File: src/rtl/alu_pkg.sv
// Shared constants for the integer ALU: datapath width and MIPS funct encodings.
package alu_pkg;

  localparam int WIDTH = 32;

  localparam logic [5:0] ALU_ADD  = 6'b100000;
  localparam logic [5:0] ALU_ADDU = 6'b100001;
  localparam logic [5:0] ALU_SUB  = 6'b100010;
  localparam logic [5:0] ALU_SUBU = 6'b100011;
  localparam logic [5:0] ALU_AND  = 6'b100100;
  localparam logic [5:0] ALU_OR   = 6'b100101;
  localparam logic [5:0] ALU_XOR  = 6'b100110;
  localparam logic [5:0] ALU_NOR  = 6'b100111;
  localparam logic [5:0] ALU_SLL  = 6'b000000;
  localparam logic [5:0] ALU_SRL  = 6'b000010;
  localparam logic [5:0] ALU_SRA  = 6'b000011;
  localparam logic [5:0] ALU_SLLV = 6'b000100;
  localparam logic [5:0] ALU_SRLV = 6'b000110;
  localparam logic [5:0] ALU_SRAV = 6'b000111;
  localparam logic [5:0] ALU_SLT  = 6'b101010;
  localparam logic [5:0] ALU_SLTU = 6'b101011;

endpackage

File: src/rtl/alu_shifter.sv
// Combinational barrel shifter: left, logical right or arithmetic right by shamt.
module alu_shifter #(
  parameter int WIDTH = 32,
  parameter int SHW   = $clog2(WIDTH)
) (
  input  logic [WIDTH-1:0] data,
  input  logic [SHW-1:0]   shamt,
  input  logic             dir,
  input  logic             arith,
  output logic [WIDTH-1:0] result
);

  // dir=0 shifts left; dir=1 shifts right, sign-filling when arith=1
  always_comb begin
    result = '0;
    if (!dir)
      result = data << shamt;
    else if (arith)
      result = WIDTH'($signed(data) >>> shamt);
    else
      result = data >> shamt;
  end

endmodule

File: src/rtl/alu.sv
// 32-bit MIPS-style integer ALU selected by funct code; result and flags
// are registered, giving exactly one cycle of latency.
module alu
  import alu_pkg::*;
#(
  parameter int W = WIDTH
) (
  input  logic         clk,
  input  logic         rst_n,
  input  logic [W-1:0] in1,
  input  logic [W-1:0] in2,
  input  logic [5:0]   Con,
  output logic [W-1:0] out,
  output logic         zero,
  output logic         ovf
);

  localparam int SHW = $clog2(W);

  logic [W-1:0] sum, diff, sh_res, res;
  logic         add_ovf, sub_ovf, ovf_c;
  logic         slt_s, slt_u;

  assign sum  = in1 + in2;
  assign diff = in1 - in2;

  // Signed overflow: operand signs agree (add) / differ (sub) and the result sign flips
  assign add_ovf = (in1[W-1] == in2[W-1]) && (sum[W-1]  != in1[W-1]);
  assign sub_ovf = (in1[W-1] != in2[W-1]) && (diff[W-1] != in1[W-1]);

  assign slt_s = $signed(in1) < $signed(in2);
  assign slt_u = in1 < in2;

  // Shift funct codes encode direction in bit 1 and arithmetic fill in bit 0
  alu_shifter #(.WIDTH(W), .SHW(SHW)) u_shifter (
    .data   (in2),
    .shamt  (in1[SHW-1:0]),
    .dir    (Con[1]),
    .arith  (Con[0]),
    .result (sh_res)
  );

  always_comb begin
    res   = '0;
    ovf_c = 1'b0;
    case (Con)
      ALU_ADD:  begin res = sum;  ovf_c = add_ovf; end
      ALU_ADDU: res = sum;
      ALU_SUB:  begin res = diff; ovf_c = sub_ovf; end
      ALU_SUBU: res = diff;
      ALU_AND:  res = in1 & in2;
      ALU_OR:   res = in1 | in2;
      ALU_XOR:  res = in1 ^ in2;
      ALU_NOR:  res = ~(in1 | in2);
      ALU_SLL, ALU_SRL, ALU_SRA,
      ALU_SLLV, ALU_SRLV, ALU_SRAV: res = sh_res;
      ALU_SLT:  res = {{(W-1){1'b0}}, slt_s};
      ALU_SLTU: res = {{(W-1){1'b0}}, slt_u};
      default:  begin res = '0; ovf_c = 1'b0; end
    endcase
  end

  // zero is taken from the fresh result, so it always matches the value registered into out
  always_ff @(posedge clk) begin
    if (!rst_n) begin
      out  <= '0;
      zero <= 1'b1;
      ovf  <= 1'b0;
    end else begin
      out  <= res;
      zero <= (res == '0);
      ovf  <= ovf_c;
    end
  end

endmodule

File: config.mk
export PLATFORM = asap7
export DESIGN_NAME = alu
export DESIGN_NICKNAME = d
export VERILOG_FILES = /design/src/rtl/alu_pkg.sv /design/src/rtl/alu_shifter.sv /design/src/rtl/alu.sv
export SDC_FILE = /design/constraint.sdc
export NUM_CORES = 1
export LEC_CHECK = 0
export ABC_CLOCK_PERIOD_IN_PS = 730
export BUFFER_PORTS_ARGS = -buffer_cell BUFx2_ASAP7_75t_R
export CAP_MARGIN = 30
export CORE_MARGIN = 3
export CORE_UTILIZATION = 31
export CORNER = BC
export DETAILED_ROUTE_END_ITERATION = 6
export PLACE_DENSITY = 0.54
export SYNTH_ARGS = -nofsm -noshare
export SYNTH_HDL_FRONTEND = slang
export SYNTH_SLANG_ARGS = --single-unit
File: constraint.sdc
# times in ps, capacitances in fF
create_clock -name clk -period 730 [get_ports clk]
set_input_delay 36.5 -clock clk [delete_from_list [all_inputs] [get_ports clk]]
set_output_delay 36.5 -clock clk [all_outputs]
set_load 2 [all_outputs]
# After elaboration in Yosys (flattened, before gate mapping)
# Cells that the tools add are included.
[totals]
reg_bits = 34
input_bits = 72
out_inout_bits = 34
word_cells = 44
[classes]
n_addsub = 2
n_lt_le_gt_ge = 2
n_eq_ne = 19
n_shift = 3
muxes = 4
n_bitwise = 4
reduce_logical = 7
[op_table]
columns = ["op", "n"]
rows = [
  ["case mux 32 bit (9 select lines)", 1],
  ["< comparator 32 bit", 2],
  ["two-way mux 32 bit", 2],
  ["== test 6 bit (second input constant)", 10],
  ["adder 32 bit", 1],
  ["AND 32 bit", 1],
  ["zero test 32 bit", 1],
  ["NOT 32 bit", 1],
  ["OR 32 bit", 1],
  ["<< shifter 32 x 5 -> 32 bit", 1],
  ["right shift 32 x 5 -> 32 bit", 1],
  [">>> shifter 32 x 5 -> 32 bit", 1],
  ["subtractor 32 bit", 1],
  ["XOR 32 bit", 1],
  ["== test 6 x 3 -> 1 bit (second input constant)", 3],
  ["== test 6 x 2 -> 1 bit (second input constant)", 2],
  ["zero test 6 bit", 1],
  ["OR reduction 6 bit", 1],
  ["OR reduction 2 bit", 2],
  ["inequality test 1 bit", 3],
  ["logical AND 1 bit", 2],
  ["case mux 1 bit (2 select lines)", 1],
  ["== test 1 bit", 1],
]

# Logic depth before layout (Yosys ltp)
# Gate-level depths: netlist (run 1).
[depth]
word_depth = 5
mapped_depth = 18
depth_no_buf = 17

# By module
# Synthesis (run 1) repeated with hierarchy kept, for this count alone.
[hier_totals]
hier_cells = 1717
area_unflattened_um2 = 181.156
[modules_own_cells]
columns = ["module", "instances", "cells_each", "area_each_um2", "seq_area_each_um2"]
rows = [
  ["alu", 1, 1071, 116.028, 9.914],
  ["alu_shifter", 1, 646, 65.129, 0.000],
]

# Least setup slack after synthesis (run 1)
# OpenSTA, ideal clock, no wires.
[synth_timing]
path_kind = "input-to-reg"
from = "input port in1[0]"
to = "register zero"
setup_time_ps = 15.0
arrival_time_ps = 386.0
required_ps = 715.0
path_slack_ps = 328.9
stages = 17
path_buffers = 2
cell_sequence = "BUFx6f BUFx12f INVx2 NAND2x1 INVx1 FAx1 MAJx2 OA211x2 OA211x2 AOI221x1 XNOR2x2 OA211x2 AND4x1 AND5x1 AND5x1 AND5x1 AO21x2"
[synth_via]
elab_chain_cells = 5
elab_cells_between_ends = 15
cone_classes = "2 x add/sub; 2 x order compare; 3 x shift; 3 x mux; 4 x bitwise; 1 x reduce/logical"
[synth_lines]
columns = ["element", "line_no", "source"]
rows = [
  ["start: declaration", "alu.sv:10", "input logic [W-1:0] in1,"],
  ["branches (longest 3 deep; another with adder 32 bit)", "--", ""],
  ["case mux 32 bit (9 select lines) (*)", "alu.sv:46", "case (Con)"],
  ["zero test 32 bit (*)", "alu.sv:71", "zero <= (res == '0);"],
  ["end signal: assignment", "alu.sv:71", ""],
  ["end: declaration", "alu.sv:14", "output logic zero,"],
]
# Every way passes the cells marked *.
# A chain may end at the register's enable or synchronous reset.

# Final worst setup path (run 1)
[layout_timing]
from = "input port in1[1]"
to = "register zero"
# The elaborated chain is that of the path after synthesis.

==> summary.md, run 1 <==
| Metric | Value |
|---|---|
| Outcome | completed |
| DIE AREA | between 800 and 900 sq um |
| Syn Area/Cell | around 0.11 sq um |
| Worst slew margin | a little over a third |
| CP Cell Sequence | BUFx2 > BUFx3 > INVx1 > BUFx3 > AND2x2 > AO22x1 > OR2x2 > AO221x1 > OA31x2 > OA211x2 > AND5x1 > AND5x1 > AND5x1 > AND5x1 > AO21x2 |
| Post-synth top area share | slightly below 9% |
| CP required | 759 ps |
| CP delay by family, top | buffers and inverters |
| Largest net degree at the start of global routing | 72 |
| Starting DRT DRC Count | 551 |
| Max-Cap Viols | 0 |
| Share of layout cells above drive strength 1 | a little under half |
| RSZ-0062 raised after global routing | no |
| Fin nets | 1694 |
| Slew Limit Fails | 0 |
| Register area share after synthesis | 5.68% |
| Hold_ws | about 20 ps |
| Ports | ~110 |
| Clock sink count | 34 |
| Slowest CP cell | INVx1 |
| Core area | 557 sq um |
| Vias per std cell | 9.76 |
| Tightest Hold Check Type | in2reg |
| Synth top area cells | OA211x2, OA21x2, AO21x1 |
| Register clock-pin slew on the reported worst setup and hold paths | 12 ps |
| CP arrival | between 500 and 600 ps |
| Post-synth ARST share | 0% |
| Vias in the first global route | roughly 14k |
| Worst slew pin tran | 207 ps |
| Synth area leader | OA211x2 |
| Number of remaining DRC errors | 0 |
| Post-Synthesis Cells | 1648 |
| Hpwl dp | between 5000 and 6000 microns |
| Global-route wire length before repair | approximately 9200 microns |
| Dpl cells | 1785 |
| Die Span Y | just under 30 microns |
| GRT Total Usage | between 8 and 9% |
| Crit path buffers/inverters | 4 |
| CTS tree | done |
| Area growth from synthesis to layout | 2.22% |
| FF+latch count, synth | 34 |
| Multi-input logic area | between 100 and 150 sq um |
| ANT nets after route | 0 |
| Hold-fix buffers at CTS | 0 |
| Die X | 29.7 microns |
| Final core occ | approximately 32% |
| P per Cell Area | 3260 mW/mm^2 |
| Clk root buf | BUFx8 |
| CP max FO | between 60 and 70 |
| # rows | 87 |
| Commonest non-fill, non-tap cell in the layout | AO21x1 |
| # setup viols final | 0 |
| Input/output buffers | around 110 |
| Crit share post-route | slightly below 80% |
| Final hold vios | 0 |
| Commonest cells after routing, fill and taps aside | AO21x1, OA21x2, OA211x2 |
| FF+latch area | just under 10 sq um |
| Non-filler cells, final | approximately 1.8k |
| Peak supply drop | 1160 uV |
| Fmax | between 1500 and 2000 MHz |
| Most frequent cell on the critical path | AND5x1 |
| Kind of critical path | in2reg |
| Post-synth design cell area | about 170 sq um |
| Leak pwr | 118 nW |
| Post-cts sizing count | 0 |
| Synth unique cells | 47 |
| Setup TNS | 0 ps |
| Starting Density | 31.4% |
| Placer Congestion | 0.699 |
| Mapped Nets | around 1.7k |
| Final min period | 565 ps |
| CP peak stage delay | roughly 110 ps |
| Wire per inst | roughly 3.7 microns |
| N_diodes | 0 |
| Synth warn | 1 |
| Type of origin of the critical path | input pin |
| Worst Setup End Kind | register |
| Main synth FF type | DFFHQNx1 |
| Total grt overflow | 0 |
| Vias | between 15k and 20k |
| Routed wire length | about 6600 microns |
| CTS buffer count | 5 |
| H-tree levels | 2 |
| 1st-pass router iterations | 5 |
| Fillers | 2732 |
| Post-CTS setup buffers | 0 |
| Maximum clock path buffer count | 2 |
[final timing paths]
path	from	to	slack (ps)	depth (start not counted)
setup / recovery	in1[1]	zero	165	15
hold / removal	rst_n	out[31]	20	2
[logic make-up after synthesis]
family / after synthesis / synth area share [%]
AO/OA/AOI/OAI: 660 / 44.7
XOR/XNOR: 69 / 6.36
adder cells (fa/ha/maj): 69 / 5.31
buffers and inverters: 277 / 9.98
flip-flops: 34 / 5.68
AND/OR/NAND/NOR: 539 / 28.0
[Yosys cell counts (all sizes together) (13+ instances only)]
| cell type | count |
|---|---|
| MAJ | 66 |
| AND2 | 126 |
| AO21 | 155 |
| OR2 | 44 |
| OA211 | 134 |
| OAI22 | 15 |
| XNOR2 | 38 |
| OR4 | 23 |
| AOI211 | 13 |
| AO22 | 25 |
| AO221 | 30 |
| INV | 125 |
| AND3 | 47 |
| XOR2 | 31 |
| NAND2 | 101 |
| OAI21 | 18 |
| AND4 | 16 |
| AO32 | 28 |
| OR3 | 91 |
| AOI21 | 24 |
| BUF | 152 |
| DFFHQN | 34 |
| OA21 | 148 |
| NOR2 | 69 |
[final cells by class]
type / count / area share (%)
inverter: 125 / 3.07
clock buffer: 7 / 0.980
clock inverter: 1 / 0.0408
sequential: 34 / 5.56
tap: 174 / 2.84
timing repair buffer: 116 / 5.00
multi-input combinational: 1337 / 82.5
[stage by stage]
step	area (sq um)	setup WS, ps	power [mW]
final	178	165	0.581
after global routing	178	180	0.596
after CTS	178	230	0.576
after detailed placement	176	186	0.480
after global placement	176	186	0.480
after floorplan	175	329	0.425
[power by group]
part	internal, mW	total, mW	switching, mW
logic	0.191	0.407	0.216
registers	0.0771	0.0785	0.00142
clock network	0.0681	0.0959	0.0278
[metal layers]
metal  track usage [%]  vias up  routed length, microns
M1                   -     6011                       -
M2                19.4     9675                    2340
M3                16.8     1642                    3130
M4                1.80      172                     826
M5                2.23        2                     275
M6                   0        0                       6
M7                   0        -                       0
[sequential cells by signal (all words and copies together) (netlist names)]
| signal | cells |
|---|---|
| ovf | 1 |
| out | 32 |
| zero | 1 |
Note: power is estimated with default switching activity, not from simulation.
==> run 2, diff against run 1 <==
--- a/config.mk
+++ b/config.mk
@@ -5,7 +5,7 @@
 export SDC_FILE = /design/constraint.sdc
 export NUM_CORES = 1
 export LEC_CHECK = 0
-export ABC_CLOCK_PERIOD_IN_PS = 730
+export ABC_CLOCK_PERIOD_IN_PS = 550
 export BUFFER_PORTS_ARGS = -buffer_cell BUFx2_ASAP7_75t_R
 export CAP_MARGIN = 30
 export CORE_MARGIN = 3
==> constraint.sdc (replaced) <==
# times in ps, capacitances in fF
create_clock -name clk -period 550 [get_ports clk]
set_input_delay 27.5 -clock clk [delete_from_list [all_inputs] [get_ports clk]]
set_output_delay 27.5 -clock clk [all_outputs]
set_load 2 [all_outputs]
==> summary.md, run 2 (same netlist as run 1, synthesis figures left out) <==
| Metric | Value |
|---|---|
| Outcome | completed |
| Largest net degree at the start of global routing | between 70 and 80 |
| RSZ-0062 raised after global routing | no |
| Final min period | around 400 ps |
| Setup TNS | 0 ps |
| Dpl cells | ~1.8k |
| Fin nets | between 1.5k and 2k |
| Hold-fix buffers at CTS | 0 |
| GRT Total Usage | ~8.2% |
| Tightest Hold Check Type | in2reg |
| Area growth from synthesis to layout | 2.52% |
| Final setup margin | roughly 150 ps |
| Clk root buf | BUFx8 |
| Worst Setup End Kind | register |
| Multi-input logic area | ~150 sq um |
| Maximum clock path buffer count | 2 |
| ANT nets after route | 0 |
| Routed wire length | 6550 microns |
| Fmax | 2500 MHz |
| # rows | 87 |
| Vias per std cell | around 9.5 |
| CTS buffer count | 5 |
| CP Cell Sequence | BUFx3 > INVx2 > NAND2x1 > INVx1 > FAx1 > MAJx2 > OA211x2 > OA211x2 > AOI221x1 > XNOR2x2 > OA211x2 > AND4x1 > AND5x1 > AND5x1 > AND5x1 > AO21x2 |
| H-tree levels | 2 |
| Post-cts sizing count | 0 |
| Die X | 29.7 microns |
| Worst slew pin tran | between 150 and 200 ps |
| Slew Limit Fails | 0 |
| Wire per inst | roughly 3.6 microns |
| Hold path cells | 2 |
| Starting DRT DRC Count | slightly above 600 |
| Slowest CP cell | AND5x1 |
| Post-CTS setup buffers | 0 |
| Clock sink count | 34 |
| Core area | between 500 and 600 sq um |
| Fillers | approximately 2.8k |
| Vias | 17.2k |
| # setup viols final | 0 |
| Register clock-pin slew on the reported worst setup and hold paths | roughly 11 ps |
| Input/output buffers | around 110 |
| Global-route wire length before repair | 9090 microns |
| Peak supply drop | 1360 uV |
| Max reg flops | 32 |
| Non-filler cells, final | approximately 1.8k |
| Top reg by flops | out |
| CP arrival | 427 ps |
| Worst slew margin | about 48% |
| Commonest cells after routing, fill and taps aside | AO21x1, OA21x2, OA211x2 |
| Starting Density | 31.4% |
| Leak pwr | 119 nW |
| FF+latch area | around 9.9 sq um |
| CP required | slightly below 600 ps |
| Share of layout cells above drive strength 1 | 47.7% |
| Ports | between 100 and 150 |
| N_diodes | 0 |
| Type of origin of the critical path | input pin |
| Total grt overflow | 0 |
| Commonest non-fill, non-tap cell in the layout | AO21x1 |
| Kind of critical path | in2reg |
| Number of remaining DRC errors | 0 |
| Crit share post-route | about 73% |
| 1st-pass router iterations | 5 |
| DIE AREA | 884 sq um |
| Hpwl dp | 5250 microns |
| P per Cell Area | a little over 4000 mW/mm^2 |
| DP Worst Slack | around 110 ps |
| Hold_ws | approximately 12 ps |
| Vias in the first global route | between 10k and 15k |
| CP max FO | 27 |
| Max-Cap Viols | 0 |
| Die Span Y | approximately 30 microns |
| CP peak stage delay | 31 ps |
| Final hold vios | 0 |
| Placer Congestion | ~0.64 |
| CTS tree | done |
| Largest regs | out x32, ovf x1, zero x1 |
-- run 2: through the flow --
step	area (sq um)	util, %	power, mW
global placement	178	31.9	0.636
global route	179	32.1	0.754
CTS	179	32.1	0.728
floorplan	175	-	0.564
finish	179	32.1	0.735
detailed placement	178	31.9	0.637
-- run 2: final timing paths --
check   start  slack [ps]      end
max    in1[0]         150     zero
min     rst_n          12  out[22]
-- run 2: critical path, delay by kind of cell --
family          cells  cell delay, ps
simple gates        5             138
compound gates      5             106
buf+inv             3              69
fa+ha+maj           2              55
xor+xnor            1              23
-- run 2: layout make-up --
cell class,count,share of cell area [%]
Clock buffer,8,0.725
Inverter,125,3.06
Multi-Input combinational cell,1337,82.3
Sequential cell,34,5.54
Tap cell,174,2.83
Timing Repair Buffer,128,5.57
-- run 2: power by group --
part / leakage (nW) / internal (mW) / total, mW / switching, mW
clock network: 1.12 / 0.0599 / 0.0916 / 0.0317
logic: 112 / 0.252 / 0.539 / 0.287
registers: 5.50 / 0.102 / 0.104 / 0.00191
total: 119 / 0.414 / 0.735 / 0.321
-- run 2: per-layer routing --
| metal | routed length, microns | global-route usage (%) | share of wire (%) | up-vias |
|---|---|---|---|---|
| M1 | - | - | - | 6033 |
| M2 | 2370 | 18.9 | 36 | 9460 |
| M3 | 3050 | 16.3 | 47 | 1555 |
| M4 | 818 | 2.02 | 12 | 190 |
| M5 | 317 | 2.67 | 4.8 | 2 |
| M6 | 0 | 0 | 0 | 0 |
| M7 | 0 | 0 | 0 | - |
